### src/rtl/br_out_arbiter_pkg.sv
// Shared BrLite output types, arbiter FSM state encoding and requester indices.
package DMNIPkg;

    typedef struct packed {
        logic [3:0]  service;
        logic [7:0]  src;
        logic [7:0]  tgt;
        logic [11:0] payload;
    } brlite_out_t;

    typedef enum logic [1:0] {
        IDLE  = 2'd0,
        ISSUE = 2'd1,
        DONE  = 2'd2
    } br_arb_state_t;

    localparam int BR_ARB_SW  = 0;
    localparam int BR_ARB_QOS = 1;
    localparam int BR_ARB_PWR = 2;

endpackage

### src/rtl/br_out_arbiter_rr_priority.sv
// Round-robin pick: first requester above last_grant_i, wrapping, requester
// immediately after the last grant having highest priority.
module rr_priority #(
    parameter int N_REQ = 3,
    parameter int IDX_W = $clog2(N_REQ)
) (
    input  logic [N_REQ-1:0] req_i,
    input  logic [IDX_W-1:0] last_grant_i,
    output logic             valid_o,
    output logic [IDX_W-1:0] idx_o
);

    int cand;

    // Walk from farthest to nearest so the nearest requesting index wins last.
    always_comb begin
        valid_o = 1'b0;
        idx_o   = '0;
        cand    = 0;
        for (int i = N_REQ; i >= 1; i--) begin
            cand = (int'(last_grant_i) + i) % N_REQ;
            if (req_i[cand]) begin
                valid_o = 1'b1;
                idx_o   = IDX_W'(cand);
            end
        end
    end

endmodule

### src/rtl/br_out_arbiter.sv
// Arbitrates several BrLite send requesters onto the single router local port,
// with a per-grant acceptance timeout and a sticky timeout flag.
//
// state | meaning
// IDLE  | waiting for a request while the local port is free
// ISSUE | br_req_o held to the router, counting cycles toward timeout
// DONE  | one-cycle ack_o pulse to the retired requester
module br_out_arbiter
    import DMNIPkg::*;
#(
    parameter int N_REQ       = 3,
    parameter int TIMEOUT_CYC = 1024,
    localparam int IDX_W      = $clog2(N_REQ)
) (
    input  logic                          clk_i,
    input  logic                          rst_i,
    input  logic [N_REQ-1:0]              req_i,
    input  brlite_out_t [N_REQ-1:0]       data_i,
    output logic [N_REQ-1:0]              ack_o,
    input  logic                          br_local_busy_i,
    output logic                          br_req_o,
    input  logic                          br_ack_i,
    output brlite_out_t                   br_data_o,
    output logic                          timeout_o,
    output logic [IDX_W-1:0]              timeout_id_o,
    input  logic                          timeout_clr_i
);

    localparam int CNT_W = (TIMEOUT_CYC > 0) ? $clog2(TIMEOUT_CYC + 1) : 1;
    localparam logic [CNT_W-1:0] CNT_TERM = (TIMEOUT_CYC > 0) ? CNT_W'(TIMEOUT_CYC - 1) : '0;
    localparam logic [CNT_W-1:0] CNT_MAX  = '1;

    br_arb_state_t     state_q, state_d;
    logic [IDX_W-1:0]  grant_q, grant_d;
    logic              br_req_q, br_req_d;
    brlite_out_t       data_q, data_d;
    logic [N_REQ-1:0]  ack_q, ack_d;
    logic              timeout_q, timeout_d;
    logic [IDX_W-1:0]  timeout_id_q, timeout_id_d;
    logic [CNT_W-1:0]  cnt_q, cnt_d;

    logic              rr_valid;
    logic [IDX_W-1:0]  rr_idx;

    // grant_q doubles as last_grant: it only changes when a new grant is made.
    rr_priority #(
        .N_REQ (N_REQ),
        .IDX_W (IDX_W)
    ) u_rr (
        .req_i        (req_i),
        .last_grant_i (grant_q),
        .valid_o      (rr_valid),
        .idx_o        (rr_idx)
    );

    always_comb begin
        state_d      = state_q;
        grant_d      = grant_q;
        br_req_d     = br_req_q;
        data_d       = data_q;
        ack_d        = '0;
        timeout_d    = timeout_q;
        timeout_id_d = timeout_id_q;
        cnt_d        = cnt_q;

        if (timeout_clr_i) begin
            timeout_d = 1'b0;
        end

        case (state_q)
            IDLE: begin
                if (!br_local_busy_i && rr_valid) begin
                    grant_d  = rr_idx;
                    data_d   = data_i[rr_idx];
                    br_req_d = 1'b1;
                    cnt_d    = '0;
                    state_d  = ISSUE;
                end
            end
            ISSUE: begin
                if (br_ack_i) begin
                    br_req_d       = 1'b0;
                    ack_d[grant_q] = 1'b1;
                    state_d        = DONE;
                end else if (TIMEOUT_CYC > 0 && cnt_q == CNT_TERM) begin
                    // Setting here overrides a same-cycle timeout_clr_i.
                    br_req_d       = 1'b0;
                    ack_d[grant_q] = 1'b1;
                    timeout_d      = 1'b1;
                    timeout_id_d   = grant_q;
                    state_d        = DONE;
                end else if (cnt_q != CNT_MAX) begin
                    cnt_d = cnt_q + 1'b1;
                end
            end
            DONE: begin
                cnt_d   = '0;
                state_d = IDLE;
            end
            default: begin
                state_d = IDLE;
            end
        endcase
    end

    always_ff @(posedge clk_i) begin
        if (rst_i) begin
            state_q      <= IDLE;
            grant_q      <= IDX_W'(N_REQ - 1);
            br_req_q     <= 1'b0;
            data_q       <= '0;
            ack_q        <= '0;
            timeout_q    <= 1'b0;
            timeout_id_q <= '0;
            cnt_q        <= '0;
        end else begin
            state_q      <= state_d;
            grant_q      <= grant_d;
            br_req_q     <= br_req_d;
            data_q       <= data_d;
            ack_q        <= ack_d;
            timeout_q    <= timeout_d;
            timeout_id_q <= timeout_id_d;
            cnt_q        <= cnt_d;
        end
    end

    assign ack_o        = ack_q;
    assign br_req_o     = br_req_q;
    assign br_data_o    = data_q;
    assign timeout_o    = timeout_q;
    assign timeout_id_o = timeout_id_q;

endmodule

### config.mk
export PLATFORM = asap7
export DESIGN_NAME = br_out_arbiter
export DESIGN_NICKNAME = d
export VERILOG_FILES = /design/src/rtl/br_out_arbiter_pkg.sv /design/src/rtl/br_out_arbiter_rr_priority.sv /design/src/rtl/br_out_arbiter.sv
export SDC_FILE = /design/constraint.sdc
export NUM_CORES = 1
export LEC_CHECK = 0
export BUFFER_PORTS_ARGS = -buffer_cell BUFx2_ASAP7_75t_R
export CAP_MARGIN = 0
export CORE_MARGIN = 1
export CORE_UTILIZATION = 53
export CORNER = BC
export CTS_CLUSTER_DIAMETER = 20
export CTS_CLUSTER_SIZE = 14
export DETAILED_ROUTE_END_ITERATION = 8
export PLACE_DENSITY = 0.88
export SYNTH_ARGS = -nofsm -noshare
export SYNTH_HDL_FRONTEND = slang
export SYNTH_SLANG_ARGS = --single-unit
### constraint.sdc
# times in ps, capacitances in fF
create_clock -name clk_i -period 410 [get_ports clk_i]
set_clock_uncertainty 15 [all_clocks]
set_input_delay 0 -clock clk_i [delete_from_list [all_inputs] [get_ports clk_i]]
set_output_delay 0 -clock clk_i [all_outputs]
set_load 0.5 [all_outputs]
# ---- Word-level counts from Yosys, hierarchy flattened
# Cells that the tools add are included.
dict set report classes {
  n_lt_le_gt_ge 6
  mux 38
  div_mod_pow 3
  n_reduce_logical 12
  n_addsub 4
  eq_ne 9
  bitwise_logic 2
}
# op n
set ops {}
lappend ops {{less-than comparator 32 x 4 -> 1 bit (second input constant)} 3}
lappend ops {{modulo 32 x 3 -> 32 bit (second input constant)} 3}
lappend ops {{binary-select mux 32 bit (select 2 bit)} 1}
lappend ops {{2-to-1 mux 11 bit} 4}
lappend ops {{case mux 11 bit (3 select lines)} 1}
lappend ops {{2-to-1 mux 32 bit} 1}
lappend ops {{2-to-1 mux 1 bit} 17}
lappend ops {{2-to-1 mux 2 bit} 6}
lappend ops {{adder 11 x 1 -> 11 bit (second input constant)} 1}
lappend ops {{equality test 11 x 10 -> 1 bit (second input constant)} 1}
lappend ops {{inequality test 11 bit (second input constant)} 1}
lappend ops {{inequality test 2 bit (second input constant)} 4}
lappend ops {{adder 2 x 2 -> 3 bit (second input constant)} 2}
lappend ops {{binary-select mux 1 bit (select 2 bit)} 3}
lappend ops {{less-than comparator 2 x 3 -> 1 bit (second input constant)} 2}
lappend ops {{2-to-1 mux 3 bit} 2}
lappend ops {{AND reduction 3 bit} 2}
lappend ops {{AND reduction 5 bit} 1}
lappend ops {{case mux 2 bit (2 select lines)} 1}
lappend ops {{AND reduction 2 bit} 2}
lappend ops {{adder 2 x 1 -> 3 bit (second input constant)} 1}
lappend ops {{inequality test 3 bit (second input constant)} 1}
lappend ops {{nonzero test 3 bit} 1}
lappend ops {{demux 1 bit (select 2 bit)} 1}
lappend ops {{10 further kinds} 12}
dict set report totals {
  output_inout_bits 39
  word_cells 85
  ff_bits 54
  inputBits 104
}

# ---- Depth between registers and ports, before layout
# Gate-level depths: netlist of run 1.
dict set report depth {
  ltp_word 11
  depth_mapped 7
  mapped_depth_nobuf 5
}

# ---- Modules after synthesis
# A second synthesis of run 1 with hierarchy kept.
dict set report unflattened {
  hier_cells 352
  hier_area_um2 42.719
}
# mod area_each_um2 cells_each seq_area_each_um2 n_inst
set modules_own_cells {}
lappend modules_own_cells {br_out_arbiter 41.845 343 15.746 1}
lappend modules_own_cells {rr_priority 0.875 9 0.000 1}

# ---- Worst setup path before layout of run 1
# Ideal clock, no wire load.
dict set report synth_path {
  path_type {reg2reg}
  start {register cnt_q[0]}
  end {register ack_q[0] (netlist: ack_o[0])}
  setup_ps 15.2
  slack_ps 206.0
  path_buffers 0
  required_time_ps 379.8
  period_less_slack_ps 204.0
  arrival_ps 173.8
  path_stages_with_launch 6
  path_cell_list {DFFHQNx1 OR4x2 OR4x2 AOI21x1 AND2x4 AND3x2}
}
dict set report synth_between {
  elab_chain_len 3
}
# item line_no
set synth_lines {}
lappend synth_lines {{from (decl)} br_out_arbiter.sv:40} ;# logic [CNT_W-1:0] cnt_q, cnt_d;
lappend synth_lines {{from (signal assigned)} br_out_arbiter.sv:124} ;# cnt_q <= cnt_d;
lappend synth_lines {{equality test 11 x 10 -> 1 bit} br_out_arbiter.sv:85} ;# end else if (TIMEOUT_CYC > 0 && cnt_q == CNT_TERM) begin
lappend synth_lines {{2-to-1 mux 3 bit} br_out_arbiter.sv:85}
lappend synth_lines {{2-to-1 mux 3 bit} br_out_arbiter.sv:81} ;# if (br_ack_i) begin
lappend synth_lines {{to (signal assigned)} br_out_arbiter.sv:121} ;# ack_q <= ack_d;
lappend synth_lines {{to (decl)} br_out_arbiter.sv:37} ;# logic [N_REQ-1:0] ack_q, ack_d;
# No other way between the ends.
# A chain may end at the register's enable or synchronous reset.

# ---- Worst setup path after layout of run 1
dict set report layout_path {
  start {register grant_q[1]}
  end {register data_q, in the netlist br_data_o[8]}
}
dict set report layout_between {
  elab_chain_len 10
  word_cells_on_any_way 25
  classes_between {add/sub: 3; div: 3; mux: 17; reduce/logical: 2}
}
# item line_no
set layout_lines {}
lappend layout_lines {{from (decl)} br_out_arbiter.sv:34} ;# logic [IDX_W-1:0] grant_q, grant_d;
lappend layout_lines {{from (signal assigned)} br_out_arbiter.sv:109} ;# grant_q <= IDX_W'(N_REQ - 1);
lappend layout_lines {{from (signal assigned)} br_out_arbiter.sv:118} ;# grant_q <= grant_d;
lappend layout_lines {{adder 2 x 2 -> 3 bit} br_out_arbiter_rr_priority.sv:21} ;# cand = (int'(last_grant_i) + i) % N_REQ;
lappend layout_lines {{modulo 32 x 3 -> 32 bit} br_out_arbiter_rr_priority.sv:21}
lappend layout_lines {{binary-select mux 1 bit (select 2 bit)} br_out_arbiter_rr_priority.sv:22} ;# if (req_i[cand]) begin
lappend layout_lines {{2-to-1 mux 1 bit (implied by the code) (2 in a row)} br_out_arbiter_rr_priority.sv:22}
lappend layout_lines {{2-to-1 mux 2 bit or 2-to-1 mux 1 bit (tied branches) (3 in a row)} br_out_arbiter_rr_priority.sv:22}
lappend layout_lines {{binary-select mux 32 bit (select 2 bit) or logical AND 1 bit (tied branches)} {br_out_arbiter.sv:74, br_out_arbiter.sv:72}}
lappend layout_lines {{2-to-1 mux 32 bit (implied by the code) or AND reduction 2 bit (tied branches)} n/a}
lappend layout_lines {{to (signal assigned)} br_out_arbiter.sv:120} ;# data_q <= data_d;
lappend layout_lines {{to (decl)} br_out_arbiter.sv:36} ;# brlite_out_t data_q, data_d;
# Parallel ways exist; a longest one is shown, timed or not. The select of a mux whose other input is x is not followed.

==> metrics list, run 1 <==
- Seq/Total Area, Yosys: ~38%
* Crit path launch type: flop
- Synthesis inferred 54 register bits.
- Required time reported for the critical path endpoint: 434 ps
- Compared with the post-synthesis result, the final layout area differs by 65.6%.
- Top cells by area in the synthesized netlist: DFFHQNx1_ASAP7_75t_R, AO222x2_ASAP7_75t_R, OA211x2_ASAP7_75t_R
- The number of gates resized after CTS was 0.
- Data arrival time of the critical path: ~340 ps
* Routed len/inst: 2.77 um
* Count of nets after finishing: between 700 and 800
- Antenna fix cells: 0
- Async set-reset flop share out of synthesis: 0%
- Final period utilization: a little under 80%
- Count of vias placed by the detailed router: about 5,500
* Setup total negative slack: 0 ps
* Final instance area: 67.8 sq um
* Worst min-delay path class: primary input to flop
- After detailed placement, the total cell area comes to ~51 sq um.
* Die height: around 11 um
* Number of design-rule violations left by the first detailed-router iteration: about 230
* Antenna Violating Nets Remaining: 0
- Row count: 32
- The initial utilization of the core area, before any placement, comes to between 50% and 60%.
- Area inside the core boundary: approximately 76 sq um
* I/O pin total: about 140
* Post-synthesis cell type count: 37
- The worst setup path is captured at a flop.
* Setup Buffers After CTS: 0
- Maximum Capacitance Violations: 0
* Detailed Routing Iterations Pass 1: 4
- Counting I/O delays and the setup requirement, the final critical path takes 317 ps.
* TritonCTS clock tree: done
- Vias in the first global route: just over 4,000
- Cts-stage hold buffer count: slightly above 100
* Commonest cells in the netlist: DFFHQNx1_ASAP7_75t_R, INVx1_ASAP7_75t_R, AO21x1_ASAP7_75t_R, OA211x2_ASAP7_75t_R, AO222x2_ASAP7_75t_R
* Fraction of final layout cells with drive strength greater than 1: between 70% and 80%
- Rel. slew slack: a little over two fifths
- Entering global routing, the biggest net connects 37 pins.
- Fillcell total: just under 200
* Power Total: 563 uW
- The top cell type by area accounts for around two fifths of the synthesized area.
- The H-tree generated during clock tree synthesis spans 2 levels.
- Final max-slew violation count: 0
- Library cell occupying the most area in the post-synthesis netlist: DFFHQNx1_ASAP7_75t_R
* Total GRT Usage: around 14%
- In this run the mean area of a mapped cell was roughly 0.13 sq um.
- After synthesis the cells add up to between 40 and 50 sq um.
* Area enclosed by the die boundary: 116 sq um
- Setup violations remaining at the end of the flow were counted as 0.
- Number of clock buffers inserted by TritonCTS: 5
- RSZ-0062 raised after global routing: false
* Ratio of total power to cell area: 8320 mW/mm^2
- Sum of routed wire length over all layers: 1960 um
- Across the VDD grid, the largest voltage drop is between 0.003 and 0.004 V.
- In the synthesized netlist, the number of instances is roughly 310.
- Maximum buffer depth of the clock tree: 2
- Leak Pwr: around 42 nW
* GPL Wtd Cong: approximately 0.55
- In the synthesized netlist the dominant register cell turns out to be DFFHQNx1_ASAP7_75t_R.
- For this design, the sink count on the clock tree is 54.
- Measured along the x axis, the die boundary spans approximately 11 um.
* Worst setup path category: flop to flop
- Maximum fanout count along the critical path: 33
* Port Buffer Count: between 100 and 150
- Static timing analysis puts the maximum clock frequency at around 3200 MHz.
- Summed over all nets, the half-perimeter wirelength after detailed placement is 789 um.
* Syn Nets: between 400 and 500
- Total overflow reported by the global router: 0
* Ratio of routed vias to standard cells: ~7.8
* Result of the run: complete, no violations
- The setup check on the worst reg-to-reg path leaves a slack of a little over 90 ps.
- The cell sitting at the root of the clock tree is a BUFx2_ASAP7_75t_R.
- The first global-routing pass estimated between 2000 and 2500 um of wire.
- Count of unresolved DRC violations after routing: 0
* Number of hold violations in the final report: 0
* Clock-pin transition on the worst setup and hold timing paths: roughly 38 ps
* Worst-Skew Late Latency: about 46 ps
* Number of warnings reported in the yosys synthesis log: 1
- For the pin with the worst max-slew slack, the measured transition is 187 ps.
* Post-Route Hold Slack: roughly 0.95 ps
-- per-stage QoR --
step | utilization, % | instances | setup slack (ps)
3_5_place_dp | 67.8 | 492 | 96.0
6_report | 89.6 | 708 | 93.4
5_1_grt | 89.6 | 708 | 91.9
3_3_place_gp | 67.8 | 492 | 105
4_1_cts | 79.1 | 601 | 82.6
2_1_floorplan | - | 309 | 206
-- metal layers --
layer | wire [um] | vias to the layer above | GRT usage (%)
M7 | 0 | - | 0
M6 | 0 | 0 | 0
M5 | 155 | 2 | 5.89
M4 | 416 | 163 | 4.21
M3 | 901 | 900 | 28.8
M2 | 485 | 2629 | 28.6
M1 | - | 1819 | -
-- final cells by class --
type                    count  area [sq um]  area share [%]
clock buffers               8          1.15            1.70
inverters                  54          2.36            3.49
multi-input cells         177          20.8            30.8
flip-flops and latches     54          15.7            23.2
well taps                  64          1.87            2.75
repair buffers            351          25.8            38.1
-- path summary, 6_finish.rpt --
| check | to | startpoint | cells after the start |
|---|---|---|---|
| min reg2reg | cnt_q[9] | cnt_q[9] | 1 |
| max reg2reg | br_data_o[8] | grant_q[1] | 8 |
| min | grant_q[0] | br_local_busy_i | 5 |
| max | br_data_o[8] | grant_q[1] | 8 |
-- cell families (layout without fill, tap and decap cells) --
logic type / after synthesis / count (layout) / share of synthesized area [%]
compound gates: 126 / 126 / 37.9
flops: 54 / 54 / 38.5
xor+xnor: 2 / 2 / 0.784
simple gates: 49 / 49 / 12.3
buf+inv: 78 / 413 / 10.6
-- power breakdown --
part	total, mW	leakage [nW]	internal [mW]	switching, mW
Sequential	0.227	8.80	0.219	0.00809
Combinational	0.193	32.1	0.110	0.0832
Clock	0.143	0.989	0.0721	0.0714
-- worst max-delay path, cell delays in order, from the launching register on --
cell and delay (ps):
DFFHQNx1_ASAP7_75t_R 56, INVx1_ASAP7_75t_R 27, AOI21x1_ASAP7_75t_R 21, BUFx12f_ASAP7_75t_R 21, OAI21x1_ASAP7_75t_R 79, AO21x1_ASAP7_75t_R 30
AO222x2_ASAP7_75t_R 21, BUFx2_ASAP7_75t_R 14, BUFx2_ASAP7_75t_R 13
-- cell usage in the layout (no fill, tap or decap), types with 2 or more instances in the layout --
| cell | n |
|---|---|
| AND2x2_ASAP7_75t_R | 6 |
| AND3x1_ASAP7_75t_R | 3 |
| AND3x2_ASAP7_75t_R | 4 |
| AND5x1_ASAP7_75t_R | 2 |
| AO21x1_ASAP7_75t_R | 40 |
| AO222x2_ASAP7_75t_R | 31 |
| AOI21x1_ASAP7_75t_R | 7 |
| BUFx2_ASAP7_75t_R | 354 |
| DFFHQNx1_ASAP7_75t_R | 54 |
| INVx1_ASAP7_75t_R | 54 |
| NAND2x1_ASAP7_75t_R | 3 |
| NOR2x1_ASAP7_75t_R | 7 |
| OA211x2_ASAP7_75t_R | 36 |
| OA21x2_ASAP7_75t_R | 2 |
| OAI21x1_ASAP7_75t_R | 3 |
| OR3x1_ASAP7_75t_R | 9 |
| OR3x2_ASAP7_75t_R | 4 |
| OR3x4_ASAP7_75t_R | 2 |
| OR4x2_ASAP7_75t_R | 2 |
| XNOR2x2_ASAP7_75t_R | 2 |
-- flip-flops by register name (all words and copies together) (netlist names) --
signal,count
timeout_id_o,2
grant_q,2
cnt_q,11
ack_o,3
br_req_o,1
timeout_o,1
br_data_o,32
state_q,2
(Power assumes the default switching activity.)
==> inputs of run 2 (changes only) <==
--- a/config.mk
+++ b/config.mk
@@ -8,12 +8,12 @@
 export BUFFER_PORTS_ARGS = -buffer_cell BUFx2_ASAP7_75t_R
 export CAP_MARGIN = 0
 export CORE_MARGIN = 1
-export CORE_UTILIZATION = 53
+export CORE_UTILIZATION = 49
 export CORNER = BC
 export CTS_CLUSTER_DIAMETER = 20
 export CTS_CLUSTER_SIZE = 14
 export DETAILED_ROUTE_END_ITERATION = 8
-export PLACE_DENSITY = 0.88
+export PLACE_DENSITY = 0.82
 export SYNTH_ARGS = -nofsm -noshare
 export SYNTH_HDL_FRONTEND = slang
 export SYNTH_SLANG_ARGS = --single-unit
==> constraint.sdc (replaced) <==
# times in ps, capacitances in fF
create_clock -name clk_i -period 315 [get_ports clk_i]
set_clock_uncertainty 15 [all_clocks]
set_input_delay 0 -clock clk_i [delete_from_list [all_inputs] [get_ports clk_i]]
set_output_delay 0 -clock clk_i [all_outputs]
set_load 0.5 [all_outputs]
==> metrics list, run 2 (synthesis gave the netlist of run 1 again) <==
* Vias in the first global route: 4,154
- Horizontal die dimension: between 10 and 15 um
* Maximum buffer depth of the clock tree: 2
- The first global-routing pass estimated approximately 2000 um of wire.
* Slack of the worst reg-to-reg path: around 47 ps
* TritonCTS clock tree: done
- Setup slack after layout: roughly 47 ps
* Internal power of the cells: approximately 490 uW
- Setup Buffers After CTS: 0
- CTS H-Tree Depth: 2
* GPL Wtd Cong: roughly 0.55
* Row count: 33
- For the pin with the worst max-slew slack, the measured transition is roughly 93 ps.
- The routed design could run at a clock period as short as ~270 ps.
- The detailed router placed 5,214 vias in this run.
- Data arrival time of the critical path: slightly below 300 ps
- In this run the power density over the cells is a little over 10,000 mW/mm^2.
- For this run, the slowest stage of the critical path takes between 50 and 60 ps.
- Clock-pin transition on the worst setup and hold timing paths: 36 ps
- For this run, design rule violations remaining after detail routing come to 0.
* Final max-slew violation count: 0
- Reg2Reg Depth: 7
- Count of buffering cells on the critical path with inverters included: 3
- RR Endpoint: br_data_o[30]
- Max-cap violations in this run came to 0.
* Leak Pwr: around 42 nW
- The worst-case IR drop observed on VDD is ~0.0036 V.
- Slowest cell on the critical path: AND3x2_ASAP7_75t_R
- The final layout contains routed wiring with a total length of between 1500 and 2000 um.
* Worst min-delay path class: primary input to flop
- Post-CTS sizing: 0
- The setup path with the least slack is of type flop to flop.
- Post-Place Setup Slack: 81.9 ps
* Antenna fix cells: 0
- Switching power total: 202 uW
- The worst setup path is captured at a flop.
* Port Buffer Count: ~140
- Antenna Violating Nets Remaining: 0
- Most common cell after layout, fill and taps aside: BUFx2_ASAP7_75t_R
- Setup repair after global routing left no endpoint under its margin.
- For this run, the detailed router's first-pass iteration total came to 4.
- Root cell of the clock tree: BUFx2_ASAP7_75t_R
- For the worst-skew pair, the clock arrives at the later sink with an insertion delay of ~45 ps.
- Count of nets after finishing: roughly 750
* Setup-failing EPs final: 0
- Fraction of final layout cells with drive strength greater than 1: a little under three quarters
- Final period utilization: about 85%
* Routed len/inst: approximately 2.4 um
- The signal on the critical path passes through INVx1 -> AO21x1 -> AO221x2 -> AND3x2 -> AO222x2 -> BUFx2 -> BUFx2.
- I/O pin total: 143
* Ratio of routed vias to standard cells: approximately 7.3
- The total area inside the core boundary comes to about 81 sq um.
- Max reg flops: 32
- Family with the most delay on the worst path: compound AO/OA/AOI/OAI gates
- Sequential power share: 42.1%
* Rel. slew slack: a little under three quarters
* Initial Utilization: between 50% and 60%
- Combinational cells account for a little over a third of the total power.
* CP Launch Point: grant_q[1]
* Pin count of the biggest net entering global routing: 36
* Growth of design area from synthesis to finish: 66.0%
- Net switching is 29.0% of the power.
* Number of hold violations in the final report: 0
- Max Freq: between 3000 and 4000 MHz
- Number of clock buffers inserted by TritonCTS: 5
- Global routing used approximately an eighth of the available tracks across all layers.
- Area enclosed by the die boundary: 124 sq um
- End point of the critical path: br_data_o[30]
- The flow ran to the end, and the final reports show no timing, DRC or antenna violations.
- Crit path launch type: flop
* Detail Placement HPWL: 809 um
* Required time reported for the critical path endpoint: roughly 340 ps
* Crit. path cell count: 7
- After routing, the total negative slack on setup checks comes to 0 ps.
- After the first detailed-routing iteration, the DRC count stood at approximately 190.
* Source of the worst register-to-register timing path: grant_q[1]
- Final core utilization: about 84%
- Global routing finished with a remaining overflow of 0.
* Clock group share of total power: between 20% and 30%
* Die height: ~11 um
- Maximum fanout count along the critical path: 32
- Cts-stage hold buffer count: between 100 and 150
- Most frequent cells in the layout: BUFx2_ASAP7_75t_R, INVx1_ASAP7_75t_R, DFFHQNx1_ASAP7_75t_R
* Clock Sink Count: 54
* Critical Path Most Common Cell: BUFx2_ASAP7_75t_R
==> run 2: final cells by class <==
class | instances | area, sq um
clock buffers | 7 | 0.831
inverters | 54 | 2.36
clock inverters | 1 | 0.0729
well taps | 66 | 1.92
fillers | 266 | 12.9
repair buffers | 357 | 26.2
multi-input cells | 177 | 20.8
flip-flops and latches | 54 | 15.7
==> run 2: power groups by stage <==
stage	Combinational [mW]	Clock [mW]	Sequential (mW)
floorplan	0.113	0	0.300
global placement	0.161	0	0.302
detailed placement	0.163	0	0.302
CTS	0.197	0.153	0.292
global route	0.253	0.161	0.294
finish	0.247	0.156	0.293
==> run 2: tightest hold or removal path, cell delays in order <==
cell and delay (ps):
BUFx2_ASAP7_75t_R 10, BUFx2_ASAP7_75t_R 11, BUFx2_ASAP7_75t_R 15, BUFx2_ASAP7_75t_R 19
AOI21x1_ASAP7_75t_R 7, BUFx2_ASAP7_75t_R 13
==> run 2: per-layer routing <==
metal,share of wire (%),wire [um],track usage (%)
M6,0,0,0
M2,27,465,25.3
M5,7.2,125,4.51
M3,47,813,25.2
M4,19,323,3.63
M7,0,0,0
==> run 2: through the flow <==
step                      power [mW]  instance area, sq um  hold WS (ps)  instances
after floorplan                0.413                  40.9         -7.30        309
after global placement         0.463                  51.7          4.41        498
after detailed placement       0.465                  51.7          4.60        498
after CTS                      0.642                  60.2         -40.8        610
after global routing           0.709                  67.9          1.81        716
final                          0.696                  67.9          3.41        716
==> run 2: worst min-delay path by stage <==
stage,from,to,slack (ps),depth (start not counted)
after global routing,timeout_clr_i,timeout_o,2,7
after CTS,data_i[90],br_data_o[26],-41,2
after floorplan,data_i[76],br_data_o[12],-7,1
final,rst_i,cnt_q[1],3,6
after global placement,rst_i,cnt_q[1],4,2
after detailed placement,rst_i,cnt_q[1],5,2
==> inputs of run 3 (changes only) <==
--- a/config.mk
+++ b/config.mk
@@ -13,6 +13,7 @@
 export CTS_CLUSTER_DIAMETER = 20
 export CTS_CLUSTER_SIZE = 14
 export DETAILED_ROUTE_END_ITERATION = 8
+export MAX_ROUTING_LAYER = M5
 export PLACE_DENSITY = 0.82
 export SYNTH_ARGS = -nofsm -noshare
 export SYNTH_HDL_FRONTEND = slang
==> metrics list, run 3 (synthesis gave the netlist of run 1 again) <==
- The signal on the critical path passes through INVx1 -> AO21x1 -> AO221x2 -> AND3x2 -> AO222x2 -> BUFx2 -> BUFx2.
* Highest routed layer: M5
- GPL Wtd Cong: about 0.57
- Cells fill a little over four fifths of the core in the end.
- The worst hold path was traced through 6 stages.
- In this run the cell area measured after placement is ~52 sq um.
- Wires add up to roughly 1700 um.
* Max reg flops: 32
- In the finished design, the share of the clock period the worst path needs comes to 85.1%.
- Setup-failing EPs final: 0
- Post-Place Setup Slack: between 80 and 90 ps
- Number of design-rule violations left by the first detailed-router iteration: about 170
- Rel. slew slack: 70.9%
- Total power for the finished layout comes to around 670 uW.
- Setup Buffers After CTS: 0
- Count of vias placed by the detailed router: about 5,200
- Total instance count after detailed placement: about 500
* Worst setup path category: flop to flop
- Initial Utilization: between 50% and 60%
- Clock-pin slew was measured on the worst setup and hold paths at 36 ps.
- Power spread over the standard cell area amounts to approximately 9900 mW/mm^2.
* Most frequent cells in the layout: BUFx2_ASAP7_75t_R, INVx1_ASAP7_75t_R, DFFHQNx1_ASAP7_75t_R
- From bottom edge to top edge, the die measures around 11 um.
- For the finished layout, the period the worst path requires is between 200 and 300 ps.
- Horizontal die dimension: between 10 and 15 um
- Leaving out fill and tap cells, the most frequent cell in the layout is BUFx2_ASAP7_75t_R.
- The clock reaches the later pin of the worst-skew pair after about 44 ps.
- Crit path largest cell delay: between 50 and 60 ps
- Wire length of the first global-routing pass: ~1900 um
- Setup repair after global routing left no endpoint under its margin.
* Final instance area: slightly below 70 sq um
- After detailed routing, the average wire length per cell comes to about 2.3 um.
- Slowest cell on the critical path: AND3x2_ASAP7_75t_R
- TritonCTS built the clock tree.
* Crit path launch type: flop
- Summed over all layers, the global routing overflow is 0.
- Slack of the worst reg-to-reg path: between 40 and 50 ps
- CTS H-Tree Depth: 2
- The analysis attributes to cell leakage a power of around 42 nW.
* Result of the run: complete, no violations
- Summed over all nets, the half-perimeter wirelength after detailed placement is approximately 800 um.
- Total M4 wirelength after detailed routing: slightly below 300 um
- Post-CTS repair changed the size of 0 cells.
- The die covers 124 sq um.
- Data arrives at the worst endpoint at between 200 and 300 ps.
- Buffers placed on the I/O ports in this run total roughly 140.
- Across the VDD grid, the largest voltage drop is between 0.003 and 0.004 V.
- Final max-slew violation count: 0
* Post-Route Hold Slack: between 3 and 4 ps
* Count of unresolved DRC violations after routing: 0
* Required time reported for the critical path endpoint: 336 ps
- The number of antenna diodes in the final layout is 0.
- Number of clock buffers inserted by TritonCTS: 5
* Area inside the core boundary: around 81 sq um
- Root cell of the clock tree: BUFx2_ASAP7_75t_R
* Cts-stage hold buffer count: 102
- The count of cells in the finished layout, fillers not included, comes to ~720.
- The area growth from synthesis to layout is 65.9%.
- For the pin with the worst max-slew slack, the measured transition is 93.1 ps.
* Vias in the first global route: 3,958
* Detailed Routing Iterations Pass 1: 4
- In the final layout, the share of cells above drive strength 1 is between 70% and 80%.
- Wire length on M2: 463 um
- Across all setup checks in the final design, the least slack found is 46.8 ps.
- Global routing used 15.2% of the available tracks across all layers.
* Worst min-delay path class: primary input to flop
- Clock Sink Count: 54
- In this run the count of I/O pins placed on the die edge is approximately 140.
- Derived from the worst setup path, the maximum achievable clock frequency is between 3000 and 4000 MHz.
- After routing, the total negative slack on setup checks comes to 0 ps.
- In this run the remaining antenna-violating nets after routing total 0.
- Max-cap violations in this run came to 0.
- In this run the worst path has a maximum fanout of 32.
- Entering global routing, the biggest net connects 36 pins.
- Number of hold violations in the final report: 0
- Maximum buffer depth of the clock tree: 2
- Ratio of routed vias to standard cells: 7.17
* Kind of capture point of the worst setup path: flop
* Critical Path Most Common Cell: BUFx2_ASAP7_75t_R
- The number of cells on the worst reg-to-reg path is 7.
* Count of nets after finishing: 755
- DR WL M3: between 800 and 900 um
- The initialized floorplan defines 33 standard-cell rows.
run 3: final timing paths:
check | from | to
min | rst_i | cnt_q[1]
max | grant_q[1] | br_data_o[30]
min reg2reg | cnt_q[9] | cnt_q[9]
max reg2reg | grant_q[1] | br_data_o[30]
run 3: cell type report:
type / count / area (sq um)
flip-flops and latches: 54 / 15.7
clock buffers: 8 / 0.714
well taps: 66 / 1.92
inverters: 54 / 2.36
multi-input cells: 177 / 20.8
fillers: 240 / 12.9
repair buffers: 359 / 26.3
run 3: report_power, final:
part | switching, mW | internal [mW] | total, mW
clock network | 0.0852 | 0.0446 | 0.130
registers | 0.00970 | 0.284 | 0.294
logic | 0.103 | 0.143 | 0.246
run 3: critical path, delay by kind of cell, from the launching register on:
kind,cells,cell delay (ps)
buffers and inverters,3,50
AOI/OAI and AO/OA,3,80
and+or+nand+nor,1,56
DFF,1,53
run 3: metal layers:
metal  GRT usage, %  vias up
M7                -        -
M6                -        0
M5             4.44        0
M4             3.69      122
M3             23.4      629
M2             25.4     2564
M1                -     1835
